===== config.mk =====
export PLATFORM = asap7
export DESIGN_NAME = bcd_updown_counter
export DESIGN_NICKNAME = d
export VERILOG_FILES = /design/src/rtl/bcd_pkg.sv /design/src/rtl/bcd_digit.sv /design/src/rtl/bcd_updown_counter.sv
export SDC_FILE = /design/constraint.sdc
export NUM_CORES = 1
export LEC_CHECK = 0
export ABC_AREA = 1
export BUFFER_PORTS_ARGS = -buffer_cell BUFx2_ASAP7_75t_R
export CORE_UTILIZATION = 45
export CORNER = WC
export DETAILED_ROUTE_END_ITERATION = 12
export GPL_ROUTABILITY_DRIVEN = 1
export GPL_TIMING_DRIVEN = 0
export PLACE_DENSITY_LB_ADDON = 0.2
export SYNTH_ARGS = -nofsm -noshare
export SYNTH_HDL_FRONTEND = slang
export SYNTH_SLANG_ARGS = --single-unit

===== constraint.sdc =====
# times in ps, capacitances in fF
create_clock -name Clock -period 390 [get_ports Clock]
set_input_delay 117 -clock Clock [delete_from_list [all_inputs] [get_ports Clock]]
set_output_delay 117 -clock Clock [all_outputs]
set_load 2 [all_outputs]

===== src/rtl/bcd_pkg.sv =====
// Shared BCD digit type, digit limits and the load-value clamp.
package bcd_pkg;

    typedef logic [3:0] bcd_digit_t;

    localparam bcd_digit_t BCD_MAX = 4'd9;
    localparam bcd_digit_t BCD_MIN = 4'd0;

    // Non-decimal nibbles (10..15) are pulled down to 9 so no illegal digit is stored.
    function automatic bcd_digit_t bcd_clamp(input bcd_digit_t d);
        return (d > BCD_MAX) ? BCD_MAX : d;
    endfunction

endpackage


===== src/rtl/bcd_digit.sv =====
// One decade cell: clear > load > step > hold, wraps 9->0 going up and 0->9 going down.
module bcd_digit
    import bcd_pkg::*;
(
    input  logic       Clock,
    input  logic       nReset,
    input  logic       Clear,
    input  logic       Load,
    input  bcd_digit_t LdDigit,
    input  logic       Step,
    input  logic       Up,
    output bcd_digit_t Digit,
    output logic       IsMax,
    output logic       IsMin
);

    bcd_digit_t digit_q, digit_d;

    always_comb begin
        digit_d = digit_q;
        if (Clear) begin
            digit_d = BCD_MIN;
        end else if (Load) begin
            digit_d = bcd_clamp(LdDigit);
        end else if (Step) begin
            if (Up) digit_d = (digit_q == BCD_MAX) ? BCD_MIN : digit_q + 4'd1;
            else    digit_d = (digit_q == BCD_MIN) ? BCD_MAX : digit_q - 4'd1;
        end
    end

    always_ff @(posedge Clock or negedge nReset) begin
        if (!nReset) digit_q <= BCD_MIN;
        else         digit_q <= digit_d;
    end

    assign Digit = digit_q;
    assign IsMax = (digit_q == BCD_MAX);
    assign IsMin = (digit_q == BCD_MIN);

endmodule


===== src/rtl/bcd_updown_counter.sv =====
// N-digit BCD up/down counter with cascade terminal count and registered wrap pulse.
// Build option: define BCD_SAT_EN to saturate at all-9 / all-0 instead of wrapping.
module bcd_updown_counter
    import bcd_pkg::*;
#(
    parameter int DIGITS = 3
) (
    input  logic                  Clock,
    input  logic                  nReset,
    input  logic                  Enable,
    input  logic                  Up,
    input  logic                  Clear,
    input  logic                  Load,
    input  logic [4*DIGITS-1:0]   LoadVal,
    output logic [4*DIGITS-1:0]   Count,
    output logic                  Tc,
    output logic                  Wrapped
);

    logic [DIGITS-1:0] is_max, is_min, step;
    // max_chain[i] / min_chain[i]: every digit below i is at 9 / at 0.
    logic [DIGITS:0]   max_chain, min_chain;
    logic              terminal, en_step;
    logic              wrapped_q, wrapped_d;

    assign max_chain[0] = 1'b1;
    assign min_chain[0] = 1'b1;

    for (genvar i = 0; i < DIGITS; i++) begin : g_digit
        assign max_chain[i+1] = max_chain[i] & is_max[i];
        assign min_chain[i+1] = min_chain[i] & is_min[i];
        assign step[i]        = en_step & (Up ? max_chain[i] : min_chain[i]);

        bcd_digit u_digit (
            .Clock   (Clock),
            .nReset  (nReset),
            .Clear   (Clear),
            .Load    (Load),
            .LdDigit (LoadVal[4*i +: 4]),
            .Step    (step[i]),
            .Up      (Up),
            .Digit   (Count[4*i +: 4]),
            .IsMax   (is_max[i]),
            .IsMin   (is_min[i])
        );
    end

    assign terminal = Up ? max_chain[DIGITS] : min_chain[DIGITS];

`ifdef BCD_SAT_EN
    // Stepping at the terminal value is suppressed, which holds the counter at its limit.
    assign en_step = Enable & ~terminal;
    assign Tc      = 1'b0;
`else
    assign en_step = Enable;
    assign Tc      = Enable & ~Clear & ~Load & terminal;
`endif

    // Tc already excludes Clear/Load, so a terminal step is exactly a wrap.
    assign wrapped_d = Tc;

    always_ff @(posedge Clock or negedge nReset) begin
        if (!nReset) wrapped_q <= 1'b0;
        else         wrapped_q <= wrapped_d;
    end

    assign Wrapped = wrapped_q;

endmodule


==> flow_summary.ini, run 1 <==
[clocking]
worstSkewPairLatency_ps = 63
clockRootBuffer = BUFx2
cts_buffer_depth = 2
holdBufCountCts = 0
cts.sinks = 13
cts.htree.levels = 1
cts_tree = built
numCtsBuffers = 3
clkTransAtPathRegs_ps = 43

[worst_setup_path]
critPathMaxFanout = 5
crit_type = flop to output pin
endpoint_kind = output pin
crit_required_ps = 273
cp.arrival_ps = 397
setup.worst_path.start_class = flop

[detailed_routing]
ant_nets = 0
wl_m3_um = 251
num_vias = 1841
route.detailed.drc = 0
viasPerCell = 5.58
routed_wl_um = 473
m2_length_um = 177
first_pass_iters = 2
wl_m4_um = 29
routedWlPerCell_um = 1.43
initialDrtViolationCount = 15

[logic_synthesis]
ys_types = 28
syn_area_um2 = 21.6
syn_avg_cell_area_um2 = 0.113
ys_seq_area_share_pct = 22.8
ys_seq_elements = 13
ys_warn_count = 1
syn_inst = 192

[run_status]
failed_checks = negative setup slack
status = finished, violations left

[layout]
stdcell_area_um2 = 30.6
layout.nets = 299
diodes = 0
layout-drive-gt1-share_pct = 45.7
synthToLayoutAreaGrowth_pct = 41.2

[pwr]
swShare_pct = 42.7
max-vdd-ir-drop_v = 0.00112
p_per_area_nw_per_um2 = 3940
internal_power_uw = 68.6
p_switching_uw = 51.4
leakage_nw = 372
power_uw = 120
seq_power_share_pct = 22.9
pwr-share-clk_pct = 15.9
pwr-share-comb_pct = 61.2

[floorplanning]
die_h_um = 8.93
ios = 32
num_rows = 25
die_w_um = 8.93
die-area_um2 = 79.8
start_util_pct = 46.7
core_um2 = 46.3

[timing]
period_needed_ps = 514
fmax_ghz = 1.95
worstMarginPinSlew_ps = 104
fin_skew_ps = 6.06
grt_setup_unrepaired = yes
slew_violations = 0
setup_viol = 7
hold_viol_final = 0
slew_headroom_pct = 67.5
fin_crit_sh_pct = 132
fin_ws_ps = -124

[global_route]
grt_pass1_wl_um = 753
grt_use_total_pct = 7.47
overflow = 0
grt_max_degree = 14
grt_pass1_vias = 1755

[hold_path]
hp-class = input port to asynchronous set/reset pin

[placement]
dp_hpwl_um = 348
place_area_um2 = 25.9
gp_congestion = 0.508
portBuffers = 31

[job]
drv_cap = 0
-- cells in the final DEF (no fill, tap or decap) --
| cell | n |
|---|---|
| BUFx4f | 1 |
| NAND3x1 | 2 |
| BUFx12f | 1 |
| INVx1 | 20 |
| BUFx2 | 56 |
| AND2x2 | 15 |
| OAI22x1 | 3 |
| NAND2x2 | 5 |
| NOR2x1 | 16 |
| INVx3 | 5 |
| DFFASRHQNx1 | 13 |
| AOI22x1 | 1 |
| INVx2 | 5 |
| AND3x1 | 5 |
| AO21x1 | 12 |
| BUFx6f | 15 |
| OR2x2 | 2 |
| TIEHIx1 | 13 |
| OR3x1 | 3 |
| OAI21x1 | 21 |
| AO22x1 | 1 |
| OA211x2 | 1 |
| INVx4 | 3 |
| INVx5 | 2 |
| NAND2x1 | 27 |
| BUFx3 | 8 |
| NOR2x2 | 2 |
| XOR2x2 | 3 |
| AOI21x1 | 15 |
| OA21x2 | 4 |
-- routing by layer --
layer | track usage [%] | vias to the layer above | part of all wire [%]
M7 | 0 | - | 0
M6 | 0 | 0 | 0
M5 | 2.03 | 0 | 3.0
M4 | 2.10 | 18 | 6.1
M3 | 16.2 | 73 | 53
M2 | 15.7 | 979 | 37
M1 | - | 771 | -
-- synthesized netlist by cell type --
cell type / number / share of area (%)
NAND2x1: 27 / 11
INVx1: 25 / 5.1
OAI21x1: 21 / 11
NOR2x1: 17 / 6.9
AND2x2: 15 / 6.1
AOI21x1: 15 / 8.1
DFFASRHQNx1: 13 / 23
AO21x1: 12 / 4.9
INVx2: 7 / 1.9
AND3x1: 5 / 2.0
NAND2x2: 5 / 3.4
OA21x2: 4 / 1.9
OAI22x1: 3 / 2.0
OR3x1: 3 / 1.2
XOR2x2: 3 / 2.2
BUFx2: 2 / 0.67
BUFx6f: 2 / 1.3
NAND3x1: 2 / 1.5
OR2x2: 2 / 0.81
AO22x1: 1 / 0.61
AOI22x1: 1 / 0.67
BUFx12f: 1 / 1.2
INVx3: 1 / 0.34
INVx4: 1 / 0.40
INVx5: 1 / 0.47
NOR2x2: 1 / 0.67
OA211x2: 1 / 0.54
TIEHIx1: 1 / 0.20
-- kinds of logic (layout without fill, tap and decap cells) --
| group | after synthesis | after routing | synth area share, % |
|---|---|---|---|
| buffers and inverters | 40 | 116 | 11.4 |
| and+or+nand+nor | 77 | 77 | 33.4 |
| DFF | 13 | 13 | 22.8 |
| other | 1 | 13 | 0.202 |
| AOI/OAI and AO/OA | 58 | 58 | 30.0 |
| xor gates and xnor gates | 3 | 3 | 2.22 |
-- final timing paths --
kind | start | endpoint | slack, ps | cells after the start
setup reg to reg | g_digit[0].u_digit.Digit[1]$_DFFE_PN0P_ | g_digit[2].u_digit.Digit[1]$_DFFE_PN0P_ | -0.9 | 8
max in group asynchronous | nReset | g_digit[0].u_digit.Digit[3]$_DFFE_PN0P_ | 304 | 1
hold / removal | nReset | g_digit[2].u_digit.Digit[0]$_DFFE_PN0P_ | 53 | 1
hold reg to reg | g_digit[1].u_digit.Digit[2]$_DFFE_PN0P_ | g_digit[1].u_digit.Digit[2]$_DFFE_PN0P_ | 131 | 3
min in group Clock | LoadVal[7] | g_digit[1].u_digit.Digit[0]$_DFFE_PN0P_ | 100 | 5
setup / recovery | g_digit[0].u_digit.Digit[0]$_DFFE_PN0P_ | Tc | -124 | 6
-- flip-flops by register name, summed over array words and instances, names as in the netlist --
signal and cells:
g_digit.u_digit.Digit 12, Wrapped 1
-- per-stage QoR --
| stage | utilization, % | hold slack, ps | setup WS [ps] | instances | setup TNS [ps] |
|---|---|---|---|---|---|
| 2_1_floorplan | - | 88.8 | -43.0 | 204 | -43.0 |
| 3_3_place_gp | 55.9 | 104 | -87.9 | 285 | -194 |
| 3_5_place_dp | 55.9 | 104 | -88.3 | 285 | -208 |
| 4_1_cts | 62.0 | 54.4 | -121 | 311 | -206 |
| 5_1_grt | 66.0 | 51.0 | -135 | 330 | -296 |
| 6_report | 66.0 | 53.3 | -124 | 330 | -191 |
-- area by class of cell --
type | instances | area [µm²]
Fill cell | 291 | 15.7
Multi-Input combinational cell | 138 | 14.3
Timing Repair Buffer | 72 | 6.36
Sequential cell | 13 | 4.93
Inverter | 35 | 2.00
Tap cell | 50 | 1.46
Buffer | 5 | 0.700
Tie cell | 13 | 0.569
Clock buffer | 4 | 0.292
-- what timing repair did --
action,4_1_cts,5_1_grt
cloned,0,0
pin swaps,5,8
resized for setup,36,21
hold endpoints to repair,0,0
setup buffers,22,20
setup endpoints to repair,6,17
-- worst max-delay path, cell delays in order, from the launching register on --
cell and delay (ps):
DFFASRHQNx1 118, BUFx3 52, NOR2x1 24, AND2x2 40
AND3x1 38, OA21x2 36, BUFx6f 26
-- power by group through the flow --
stage / clock network, mW / logic (mW) / registers, mW
finish: 0.0192 / 0.0737 / 0.0276
global route: 0.0205 / 0.0769 / 0.0277
CTS: 0.0193 / 0.0662 / 0.0276
detailed placement: 0 / 0.0548 / 0.0293
global placement: 0 / 0.0547 / 0.0293
floorplan: 0 / 0.0444 / 0.0288
No activity file was read; power rests on OpenSTA's default activity.
==> inputs of run 2 (changes only) <==
- ABC_AREA: 1 -> default
- CTS_BUF_LIST: default -> BUFx2_ASAP7_75t_R BUFx4_ASAP7_75t_R BUFx8_ASAP7_75t_R
==> flow_summary.ini, run 2 <==
[run_status]
status = finished, violations left
failed_checks = negative setup slack

[placement]
dp_hpwl_um = 349
gp_congestion = 0.542
portBuffers = 29
place_area_um2 = 24.7
pre_cts_ws_ps = -152

[timing]
hold_viol_final = 0
fin_ws_ps = -147
grt_setup_unrepaired = yes
fmax_ghz = 1.86
slew_violations = 0
setup_viol = 11
worstMarginPinSlew_ps = 92.7
period_needed_ps = 537
setup_tns_ps = -315
fin_skew_ps = 4.39
fin_crit_sh_pct = 138
whs_ps = 54.3
slew_headroom_pct = 71.0

[floorplanning]
num_rows = 24
die-area_um2 = 77.0
die_w_um = 8.78
core_um2 = 43.4
ios = 32
start_util_pct = 47.6
die_h_um = 8.78

[clocking]
clkTransAtPathRegs_ps = 38
cts.htree.levels = 1
cts_tree = built
worstSkewPairLatency_ps = 62
clockRootBuffer = BUFx2
cts_buffer_depth = 2
cts.sinks = 13
numCtsBuffers = 3

[hold_path]
hp-class = input port to asynchronous set/reset pin

[logic_synthesis]
synthSimpleGateAreaFrac_pct = 29.4
syn_avg_cell_area_um2 = 0.121
synth_comb_area_leader = simple AND/OR/NAND/NOR gates
synthTopCellsByCount = OA21x2 (17), DFFASRHQNx1 (13), INVx1 (12)
yosys_most_used_dff = DFFASRHQNx1
synthArstFlopShare_pct = 100
synth_xor_xnor_area_share_pct = 6.28
yosysTopAreaCell = DFFASRHQNx1
synth_top_area_share_pct = 23.9
synth.most_common_cell = OA21x2
ys_types = 38
syn_area_um2 = 20.7
ys_warn_count = 1
yosys-top-cells-area = DFFASRHQNx1 (24%), OA21x2 (8.4%), BUFx6f (4.9%)
ys_seq_elements = 13
synthAdderAreaFrac_pct = 0
syn_inst = 171
synth_compound_area_share_pct = 24.3
ys_seq_area_share_pct = 23.9

[pwr]
pwr-share-comb_pct = 56.3
leakage_nw = 340
pwr-share-clk_pct = 18.6
swShare_pct = 37.5
max-vdd-ir-drop_v = 0.000827
internal_power_uw = 61.7
p_switching_uw = 37.2
seq_power_share_pct = 25.1
p_per_area_nw_per_um2 = 3640

[job]
drv_cap = 0

[layout]
final_common_cell = BUFx2
largest_reg_flops = 12
diodes = 0
layout-drive-gt1-share_pct = 55.3
layout_common_cells = BUFx2 (44), OA21x2 (17), BUFx3 (16)
synthToLayoutAreaGrowth_pct = 31.9
stdcell_area_um2 = 27.3
layout.nets = 256

[detailed_routing]
num_vias = 1801
first_pass_iters = 3
routedWlPerCell_um = 1.68
viasPerCell = 6.32
ant_nets = 0
route.detailed.drc = 0
initialDrtViolationCount = 28
routed_wl_um = 480

[worst_setup_path]
endpoint_kind = output pin
cp.arrival_ps = 420
crit_required_ps = 273
setup.worst_path.start_class = input port
critPathMaxFanout = 10
crit_type = input port to output pin

[global_route]
grt_use_total_pct = 7.62
overflow = 0
grt_pass1_vias = 1669
grt_max_degree = 14
grt_pass1_wl_um = 756
run 2: area by class of cell:
class                           instances  area [µm²]
Buffer                                 18        1.87
Clock buffer                            4       0.292
Fill cell                             279        16.1
Inverter                               21        1.20
Multi-Input combinational cell        115        12.4
Sequential cell                        13        4.93
Tap cell                               48        1.40
Tie cell                               13       0.569
Timing Repair Buffer                   53        4.61
run 2: cells by family (layout without fill, tap and decap cells):
kind of cell / after synthesis / after routing
AOI/OAI and AO/OA: 46 / 46
other: 1 / 13
buffers and inverters: 42 / 96
and+or+nand+nor: 61 / 61
xor gates and xnor gates: 8 / 8
DFF: 13 / 13
run 2: path summary, 6_finish.rpt:
check	startpoint	endpoint	slack (ps)	cells after the start
max	Up	Tc	-147	8
min	nReset	g_digit[0].u_digit.Digit[1]$_DFFE_PN0P_	54	1
max reg2reg	g_digit[0].u_digit.Digit[3]$_DFFE_PN0P_	g_digit[1].u_digit.Digit[0]$_DFFE_PN0P_	-21	7
min reg2reg	g_digit[2].u_digit.Digit[2]$_DFFE_PN0P_	g_digit[2].u_digit.Digit[2]$_DFFE_PN0P_	144	3
max in group asynchronous	nReset	g_digit[2].u_digit.Digit[1]$_DFFE_PN0P_	307	1
min in group Clock	LoadVal[2]	g_digit[0].u_digit.Digit[2]$_DFFE_PN0P_	107	3
run 2: what timing repair did:
| action | 4_1_cts | 5_1_grt |
|---|---|---|
| hold buffers | 0 | 0 |
| endpoints found under the setup margin | 8 | 18 |
| setup buffers | 8 | 17 |
| pin swaps | 2 | 3 |
| gates resized for setup | 16 | 24 |
| hold endpoints to repair | 0 | 0 |
run 2: critical path: stages:
cell and delay, ps:
BUFx2 39, INVx3 20, BUFx6f 32, AND4x1 52, AND4x1 46, AO21x1 28
AND5x2 57, BUFx6f 28
run 2: through the flow:
stage	total power, mW	instances	utilization, %
finish	0.0992	285	62.8
global placement	0.0745	260	57.0
global route	0.102	285	62.8
floorplan	0.0656	183	-
detailed placement	0.0750	260	57.0
CTS	0.0963	272	60.0
run 2: layer usage:
metal  vias to the layer above  global-route usage, %  share of wire, %  wire length, µm
M7                           -                      0                 0                0
M6                           0                      0                 0                0
M5                           0                   2.92               3.8               18
M4                          17                   1.34               9.2               44
M3                         106                   15.3                50              239
M2                         963                   17.4                37              178
M1                         715                      -                 -                -
run 2: power by group through the flow:
stage	registers [mW]	logic [mW]	clock network [mW]
final	0.0249	0.0559	0.0184
after global routing	0.0251	0.0583	0.0191
after CTS	0.0249	0.0531	0.0184
after detailed placement	0.0258	0.0493	0
after global placement	0.0257	0.0488	0
after floorplan	0.0255	0.0401	0
